==> config.mk <==
export PLATFORM = asap7
export DESIGN_NAME = uart_tx_arbiter
export DESIGN_NICKNAME = d
export VERILOG_FILES = /design/src/rtl/uart_tx_arbiter.sv
export SDC_FILE = /design/constraint.sdc
export NUM_CORES = 1
export LEC_CHECK = 0
export ABC_AREA = 1
export BUFFER_PORTS_ARGS = -buffer_cell BUFx2_ASAP7_75t_R
export CORE_AREA = 2.5 2.5 14.9 15.1
export CORNER = BC
export DETAILED_ROUTE_END_ITERATION = 6
export DIE_AREA = 0 0 17.4 17.6
export GPL_TIMING_DRIVEN = 0
export HOLD_SLACK_MARGIN = 15.0
export PLACE_DENSITY_LB_ADDON = 0.05
export SLEW_MARGIN = 25
export SYNTH_ARGS = -nofsm -noshare
export SYNTH_HDL_FRONTEND = slang
export SYNTH_SLANG_ARGS = --single-unit
==> constraint.sdc <==
# times in ps, capacitances in fF
create_clock -name clk -period 650 [get_ports clk]
set_input_delay 32.5 -clock clk [delete_from_list [all_inputs] [get_ports clk]]
set_output_delay 32.5 -clock clk [all_outputs]
set_load 0.5 [all_outputs]
==> src/rtl/uart_tx_arbiter.sv <==
`default_nettype none
// ============================================================================
// Module   : uart_tx_arbiter
// Purpose  : Round-robin share of one UART TX core among three message sources;
//            latches a 1..MAX_BYTES message and streams it byte by byte.
// Revision : 1.0 - initial release
// ============================================================================
module uart_tx_arbiter #(
    parameter int MAX_BYTES  = 4,
    parameter int TX_TIMEOUT = 200000
) (
    input  logic                     clk,
    input  logic                     reset,
    input  logic [2:0]               req,
    input  logic [3*8*MAX_BYTES-1:0] msg_flat,
    input  logic [8:0]               len_flat,
    output logic [2:0]               ack,
    output logic [2:0]               done,
    output logic [2:0]               err,
    output logic                     busy,
    output logic                     tx_dv,
    output logic [7:0]               tx_byte,
    input  logic                     tx_ready,
    input  logic                     tx_done
);

    localparam int             MSG_W      = 8 * MAX_BYTES;
    localparam int             TW         = (TX_TIMEOUT > 1) ? $clog2(TX_TIMEOUT) : 1;
    localparam logic [TW-1:0]  TIMER_LAST = TW'(TX_TIMEOUT - 1);
    localparam logic [2:0]     MAX_LEN    = 3'(MAX_BYTES);

    typedef enum logic [1:0] {
        S_IDLE = 2'd0,
        S_SEND = 2'd1,
        S_WAIT = 2'd2,
        S_FIN  = 2'd3
    } state_t;

    state_t             state, state_nxt;
    logic [1:0]         rr, rr_nxt;
    logic [1:0]         owner, owner_nxt;
    logic [MSG_W-1:0]   shift, shift_nxt;
    logic [2:0]         cnt, cnt_nxt;
    logic [TW-1:0]      timer, timer_nxt;
    logic [2:0]         ack_nxt, done_nxt, err_nxt;
    logic               dv_nxt;
    logic [7:0]         byte_nxt;

    logic [1:0]         cand [3];
    logic               gnt_valid;
    logic [1:0]         gnt;
    logic [1:0]         rr_after;
    logic [MSG_W-1:0]   gnt_msg;
    logic [2:0]         gnt_len_raw;
    logic [2:0]         gnt_len;

    // Search order starts at rr so the last winner is always checked last.
    always_comb begin
        cand[0]   = rr;
        cand[1]   = (rr == 2'd2) ? 2'd0 : rr + 2'd1;
        cand[2]   = (rr == 2'd0) ? 2'd2 : rr - 2'd1;
        gnt_valid = 1'b0;
        gnt       = rr;
        for (int k = 0; k < 3; k++) begin
            if (!gnt_valid && req[cand[k]]) begin
                gnt_valid = 1'b1;
                gnt       = cand[k];
            end
        end
        rr_after    = (gnt == 2'd2) ? 2'd0 : gnt + 2'd1;
        gnt_msg     = msg_flat[int'(gnt)*MSG_W +: MSG_W];
        gnt_len_raw = len_flat[int'(gnt)*3 +: 3];
        gnt_len     = (gnt_len_raw > MAX_LEN) ? MAX_LEN : gnt_len_raw;
    end

    always_comb begin
        state_nxt = state;
        rr_nxt    = rr;
        owner_nxt = owner;
        shift_nxt = shift;
        cnt_nxt   = cnt;
        timer_nxt = timer;
        ack_nxt   = 3'b000;
        done_nxt  = 3'b000;
        err_nxt   = 3'b000;
        dv_nxt    = 1'b0;
        byte_nxt  = tx_byte;
        case (state)
            S_IDLE: begin
                if (gnt_valid) begin
                    ack_nxt   = 3'b001 << gnt;
                    shift_nxt = gnt_msg;
                    cnt_nxt   = gnt_len;
                    owner_nxt = gnt;
                    rr_nxt    = rr_after;
                    state_nxt = (gnt_len == 3'd0) ? S_FIN : S_SEND;
                end
            end
            S_SEND: begin
                if (tx_ready) begin
                    dv_nxt    = 1'b1;
                    byte_nxt  = shift[7:0];
                    shift_nxt = shift >> 8;
                    cnt_nxt   = cnt - 3'd1;
                    timer_nxt = '0;
                    state_nxt = S_WAIT;
                end
            end
            S_WAIT: begin
                timer_nxt = timer + TW'(1);
                // tx_done takes priority over a coincident timeout.
                if (tx_done) begin
                    state_nxt = (cnt == 3'd0) ? S_FIN : S_SEND;
                end else if (timer == TIMER_LAST) begin
                    err_nxt   = 3'b001 << owner;
                    shift_nxt = '0;
                    cnt_nxt   = 3'd0;
                    state_nxt = S_IDLE;
                end
            end
            S_FIN: begin
                done_nxt  = 3'b001 << owner;
                state_nxt = S_IDLE;
            end
            default: state_nxt = S_IDLE;
        endcase
    end

    always_ff @(posedge clk or negedge reset) begin
        if (!reset) begin
            state   <= S_IDLE;
            rr      <= 2'd0;
            owner   <= 2'd0;
            shift   <= '0;
            cnt     <= 3'd0;
            timer   <= '0;
            ack     <= 3'b000;
            done    <= 3'b000;
            err     <= 3'b000;
            tx_dv   <= 1'b0;
            tx_byte <= 8'h00;
        end else begin
            state   <= state_nxt;
            rr      <= rr_nxt;
            owner   <= owner_nxt;
            shift   <= shift_nxt;
            cnt     <= cnt_nxt;
            timer   <= timer_nxt;
            ack     <= ack_nxt;
            done    <= done_nxt;
            err     <= err_nxt;
            tx_dv   <= dv_nxt;
            tx_byte <= byte_nxt;
        end
    end

    assign busy = (state != S_IDLE);

endmodule
`default_nettype wire

==> results of run 1 <==
## through the flow
step	instances	area, um^2	setup slack (ps)	hold slack [ps]
after floorplan	717	85.5	391	15.6
after global routing	1033	106	331	15.4
after CTS	1033	106	347	15.8
final	1033	106	344	17.7
after global placement	937	97.6	369	38.8
after detailed placement	939	98.3	365	38.7
## synth_stat cells (all sizes together), types with 2 or more instances
cell,instances,area share (%)
AND2,39,5.0
AND3,62,6.6
AND4,9,1.1
AND5,2,0.28
AO21,29,3.1
AO32,2,0.28
AOI21,62,8.8
AOI22,11,2.0
BUF,35,4.9
DFFASRHQN,77,36
INV,111,6.1
NAND2,25,2.9
NAND3,9,1.9
NOR2,77,8.6
OA21,17,2.1
OA211,2,0.28
OAI21,60,8.5
OAI22,8,1.4
## path summary, 6_finish.rpt
check                                 start         to  slack, ps  depth (start not counted)
worst max-delay path                  rr[0]   shift[7]        344                         13
worst min-delay path            len_flat[3]     cnt[0]         18                          5
worst max register to register        rr[0]   shift[7]        344                         13
worst min register to register    shift[29]  shift[29]         39                          1
max in group asynchronous             reset   owner[0]        575                          6
min in group asynchronous             reset   shift[6]         27                          5
## critical path: cells and delay by family (launching register included)
kind | cells | cell delay [ps]
AO/OA/AOI/OAI | 4 | 57
buffers and inverters | 5 | 105
flip-flops | 1 | 51
AND/OR/NAND/NOR | 4 | 67
## layer usage
| layer | vias to the layer above | routed length [um] | global-route usage [%] |
|---|---|---|---|
| M1 | 2609 | - | - |
| M2 | 3462 | 664 | 15.7 |
| M3 | 373 | 982 | 16.5 |
| M4 | 90 | 231 | 3.73 |
| M5 | 4 | 135 | 3.79 |
| M6 | 0 | 0 | 0 |
| M7 | - | 0 | 0 |
## final cells by class
type,count,area [um^2]
buffer,35,3.99
clock buffer,11,1.39
clock inverter,5,0.379
fill,813,43.9
inverter,111,5.00
multi-input combinational,417,44.0
sequential,77,29.2
tap,90,2.62
tie,77,3.37
timing repair buffer,210,15.8
## cells by family (layout without fill, tap and decap cells)
logic type,after synthesis,after routing,share of synthesized area (%)
simple gates,224,224,26.6
compound gates,192,192,26.7
buf+inv,146,372,10.9
flops,77,77,35.5
other cells,1,77,0.0532
xor+xnor,1,1,0.195
## power breakdown
part	switching, mW	internal (mW)
clock network	0.0654	0.0578
registers	0.0471	0.256
logic	0.686	0.529
## timing repair
item / in CTS / in global routing
setup endpoints to repair: 0 / 0
hold buffers: 78 / 0
gates resized for setup: 0 / 0
endpoints found under the hold margin: 57 / 0
## flip-flops by register name, summed over array words and instances, names as in the netlist
name and flops:
timer 18, err 3, done 3, owner 2, cnt 3, ack 3
rr 2, tx_dv 1, tx_byte 8, shift 32, state 2
==> summary.md, run 1 <==
| Metric | Value |
|---|---|
| Post-CTS setup buffer count | 0 |
| Outcome | complete, no violations |
| Routed WL | 2.01 mm |
| Share of layout cells above drive strength 1 | 35.7% |
| Slowest Stage Delay on Critical Path | 51 ps |
| Async S/R FF share, synth | 100% |
| Fin crit period | 306 ps |
| Cell variety after synth | 33 |
| Final hold violation count | 0 |
| CTS root buffer | BUFx4 |
| First-pass DRT Iterations | 4 |
| GPL Wtd Cong | 0.556 |
| Part of the cycle the worst path needs | 47.0% |
| Lkg Pwr | 53.7 nW |
| Tightest Pin Transition | 73.5 ps |
| Largest net degree at the start of global routing | 30 |
| Crit end category | flip-flop |
| 1st-iter DRT viols | 155 |
| Fmax | 3270 MHz |
| Via density | 6.33 |
| Cells after Synth | 641 |
| H-tree Lvls | 3 |
| First-pass GRT wire length | 3.20 mm |
| Worst slew margin | 77.0% |
| GR Util All Layers | 8.12% |
| Unrepaired setup endpoints after global routing | no |
| Crit path DAT | 339 ps |
| Final core utilization | 70.7% |
| Mean post-synth cell area | 0.128 um^2 |
| Worst skew pair latency | 48 ps |
| Die area | 306 um^2 |
| Sink Count | 77 |
| Synthesis-stage register bit count | 77 |
| CP Class | flip-flop to flip-flop |
| Via count | 6,538 |
| Most common cell after layout, fill and taps aside | BUFx2 |
| # rows | 45 |
| Hold Crit Class | input port to flip-flop |
| Most used cell, CP | AOI21x1 |
| Yosys warnings | 1 |
| Critical Path RT | 684 ps |
| Post-route ant nets | 0 |
| Initial Utilization | 54.9% |
| NumNets Final | 1,050 |
| Post-synth top flop | DFFASRHQNx1 |
| Clock Tree Buf Depth | 2 |
| Critical-path top delay cell | DFFASRHQNx1 |
| Power Total | 1.64 mW |
| HPWL after DPL | 1.61 mm |
| Worst-path cell chain | BUFx12f, INVx6, NAND3x1, NAND3x2, NOR2x2, NAND2x2, AOI21x1, BUFx4f, BUFx3, AOI21x1, OAI21x1, BUFx2, AOI21x1 |
| P&R area growth vs syn | 28.6% |
| Crit Path Max Fanout | 10 |
| TritonCTS clock tree | built |
| MaxCap Viol Count | 0 |
| IO Port Bufs | 130 |
| Power density over the cells | 15,500 nW/um^2 |
| Setup Skew | 3.17 ps |
| Worst-path clk slew | 19 ps |
| Ant. Diodes | 0 |
| Max-slew violation count | 0 |
| # IOs | 131 |
| Core ar. | 150 um^2 |
| Register area share after synthesis | 35.5% |
| Syn Std Cell Area | 82.2 um^2 |
| Startpoint types | flip-flop |
| Drt drc | 0 |
| Final setup vio count | 0 |
| Setup TNS | 0 ps |
| Routed WL per cell | 1.95 um |
| Vias in the first global route | 6,506 |
| Worst VDD drop | 0.00459 V |
| Die Wd | 17.4 um |
| Die Y | 17.6 um |
| Most frequent cells in the layout | BUFx2 (226), INVx1 (105), DFFASRHQNx1 (77), TIEHIx1 (77), NOR2x1 (72) |
| Grt ovf | 0 |
| TritonCTS Buffers | 9 |
Power figures use the tool's default switching activity.
==> inputs of run 2 (changes only) <==
CORE_AREA = 2.5 2.5 15.3 15.5   (was 2.5 2.5 14.9 15.1)
DIE_AREA = 0 0 17.8 18   (was 0 0 17.4 17.6)
clock period = 250 ps   (was 650 ps; I/O delays follow)
==> run 2 against run 1 <==
Maximum frequency is 10% higher. Global-route usage is 0.20 points higher. The flow now finishes with violations (negative setup slack). Final area is 19% higher. Core utilization is 6.9 points higher. Die area is 4.6% higher. Critical path type unchanged.
==> summary.md, run 2 (synthesis gave the netlist of run 1 again) <==
| Metric | Value |
|---|---|
| Setup Skew | 2.64 ps (-0.530 ps) |
| Drt drc | 0 (unchanged) |
| Outcome | finished with violations |
| Largest net degree at the start of global routing | 28 (-6.7%) |
| Regs by FF count | shift x32, timer x18, tx_byte x8 |
| NumNets Final | 1,281 (+22%) |
| Post-route ant nets | 0 (unchanged) |
| Fmax | 3600 MHz (+10%) |
| Worst skew pair latency | 47 ps (about the same) |
| Sink Count | 77 (unchanged) |
| H-tree Lvls | 3 (unchanged) |
| MaxCap Viol Count | 0 (unchanged) |
| Slowest Stage Delay on Critical Path | 49 ps (-2 ps) |
| Most frequent cells in the layout | BUFx2 (426), INVx1 (104), DFFASRHQNx1 (77), TIEHIx1 (77), NOR2x1 (65) |
| Part of the cycle the worst path needs | 111% (+64 points) |
| Die Wd | 17.8 um (+2.3%) |
| Most flops, register | shift |
| Final hold violation count | 0 (unchanged) |
| Die Y | 18 um (+2.3%) |
| Fin crit period | 278 ps (-28.0 ps) |
| DRT M2 WL | 747 um (+13%) |
| Routed WL per cell | 1.98 um (+1.5%) |
| Max reg flops | 32 (unchanged) |
| Crit end category | flip-flop |
| Layout Cells excl Fill | 1,268 (+23%) |
| Power density over the cells | 36,400 nW/um^2 (+130%) |
| Worst slew margin | 74.9% (-2.2 points) |
| Final setup vio count | 38 (+38) |
| Routed wl M3 | 1.32 mm (+34%) |
| Max layer used | M5 |
| Share of layout cells above drive strength 1 | 49.3% (+14 points) |
| Max-slew violation count | 0 (unchanged) |
| Power Total | 4.57 mW (+180%) |
| IO Port Bufs | 130 (unchanged) |
| Grt ovf | 0 (unchanged) |
| Vias in the first global route | 7,162 (+10%) |
| Via density | 6.30 (-0.47%) |
| GPL Wtd Cong | 0.551 (-0.88%) |
| First-pass DRT Iterations | 4 (unchanged) |
| P&R area growth vs syn | 52.6% |
| Placed insts | 943 (+0.43%) |
| Critical-path top delay cell | DFFASRHQNx1 |
| Routed WL | 2.51 mm (+25%) |
| Failing checks | negative setup slack |
| Final setup margin | -27.6 ps (-372 ps) |
| CP Class | flip-flop to flip-flop |
| Core ar. | 162 um^2 (+8.1%) |
| # IOs | 131 (unchanged) |
| Startpoint types | flip-flop |
| Critical Path RT | 284 ps (-399 ps) |
| 1st-iter DRT viols | 153 (-1.3%) |
| First-pass GRT wire length | 3.48 mm (+8.6%) |
| Die area | 320 um^2 (+4.6%) |
| Lkg Pwr | 67.2 nW (+25%) |
| Unrepaired setup endpoints after global routing | yes |
| Tightest Pin Transition | 80.4 ps (+6.98 ps) |
| TritonCTS clock tree | built |
| Initial Utilization | 50.8% (-4.1 points) |
| Hold Crit Class | input port to flip-flop |
| Worst-path clk slew | 18 ps (about the same) |
| Ant. Diodes | 0 (unchanged) |
| Worst VDD drop | 0.0108 V (+130%) |
| TritonCTS Buffers | 9 (unchanged) |
| Via count | 7,988 (+22%) |
| Worst-path cell chain | BUFx12, INVx8, BUFx3, NAND2x1, NAND2x1, AOI21x1, NAND3x1, NAND2x1, AOI21x1, BUFx6f, BUFx3, AND3x1, OAI21x1, AOI21x1 |
| Crit Path Max Fanout | 10 (unchanged) |
| CTS root buffer | BUFx4 |
| Clock Tree Buf Depth | 2 (unchanged) |
| Crit path DAT | 312 ps (-27 ps) |
| HPWL after DPL | 1.62 mm (+0.41%) |
| GR Util All Layers | 8.33% (+0.20 points) |
| Routed wl M4 | 272 um (+18%) |
| # rows | 47 (+4.4%) |
| Most common cell after layout, fill and taps aside | BUFx2 |
==> run 2: changes by cell type in the layout (fill, tap and decap cells not counted), sizes merged <==
cell,change
BUF,+233
INV,-2
==> run 2: cell type report <==
type	instances	area, um^2
tie cells	77	3.37
clock buffers	13	1.47
inverters	111	5.07
repair buffers	441	33.8
flip-flops and latches	77	29.2
fillers	743	36.3
plain buffers	35	4.78
multi-input cells	417	44.8
well taps	94	2.74
clock inverters	3	0.219
==> run 2: power breakdown <==
| group | total, mW | switching (mW) | leakage [nW] | internal, mW |
|---|---|---|---|---|
| Clock | 0.312 | 0.165 | 1.30 | 0.147 |
| Combinational | 3.47 | 1.90 | 57.3 | 1.57 |
| Sequential | 0.784 | 0.118 | 8.53 | 0.666 |
==> run 2: critical path, delay by kind of cell (launching register included) <==
family	cells	cell delay (ps)
AOI/OAI and AO/OA	4	50
DFF	1	49
buffers and inverters	5	90
and+or+nand+nor	5	69
==> run 2: routing by layer <==
metal	track usage, %	up-vias
M4	3.07	124
M5	4.35	0
M2	14.8	4239
M1	-	3070
M7	0	-
M6	0	0
M3	18.3	555
==> run 2: repair_timing <==
| item | CTS | global route |
|---|---|---|
| gates resized for setup | 38 | 17 |
| cloned | 3 | 2 |
| setup buffers | 15 | 7 |
| hold endpoints to repair | 80 | 36 |
| setup endpoints to repair | 47 | 42 |
| pin swaps | 15 | 9 |
| hold buffers | 197 | 85 |
==> run 2: path summary, 6_finish.rpt <==
kind                                   start        end  slack [ps]  cells after the start
worst max-delay path                   rr[0]  shift[11]         -28                     14
worst min-delay path            msg_flat[65]   shift[1]          16                      6
worst max register to register         rr[0]  shift[11]         -28                     14
worst min register to register     shift[29]  shift[29]          40                      1
max in group asynchronous              reset  shift[21]         190                      7
min in group asynchronous              reset   shift[5]          18                      6
==> run 2: metrics by stage <==
| step | area [um^2] | hold slack, ps | setup slack (ps) | utilization (%) | TNS, ps |
|---|---|---|---|---|---|
| after CTS | 118 | -7.48 | -24.2 | 72.8 | -732 |
| after global routing | 125 | 15.1 | -35.0 | 77.5 | -1144 |
| final | 125 | 16.2 | -27.6 | 77.5 | -856 |
| after detailed placement | 98.5 | 27.4 | -30.0 | 60.9 | -961 |
| after global placement | 97.9 | 29.0 | -28.6 | 60.5 | -894 |
| after floorplan | 85.7 | -4.40 | -6.75 | - | -149 |
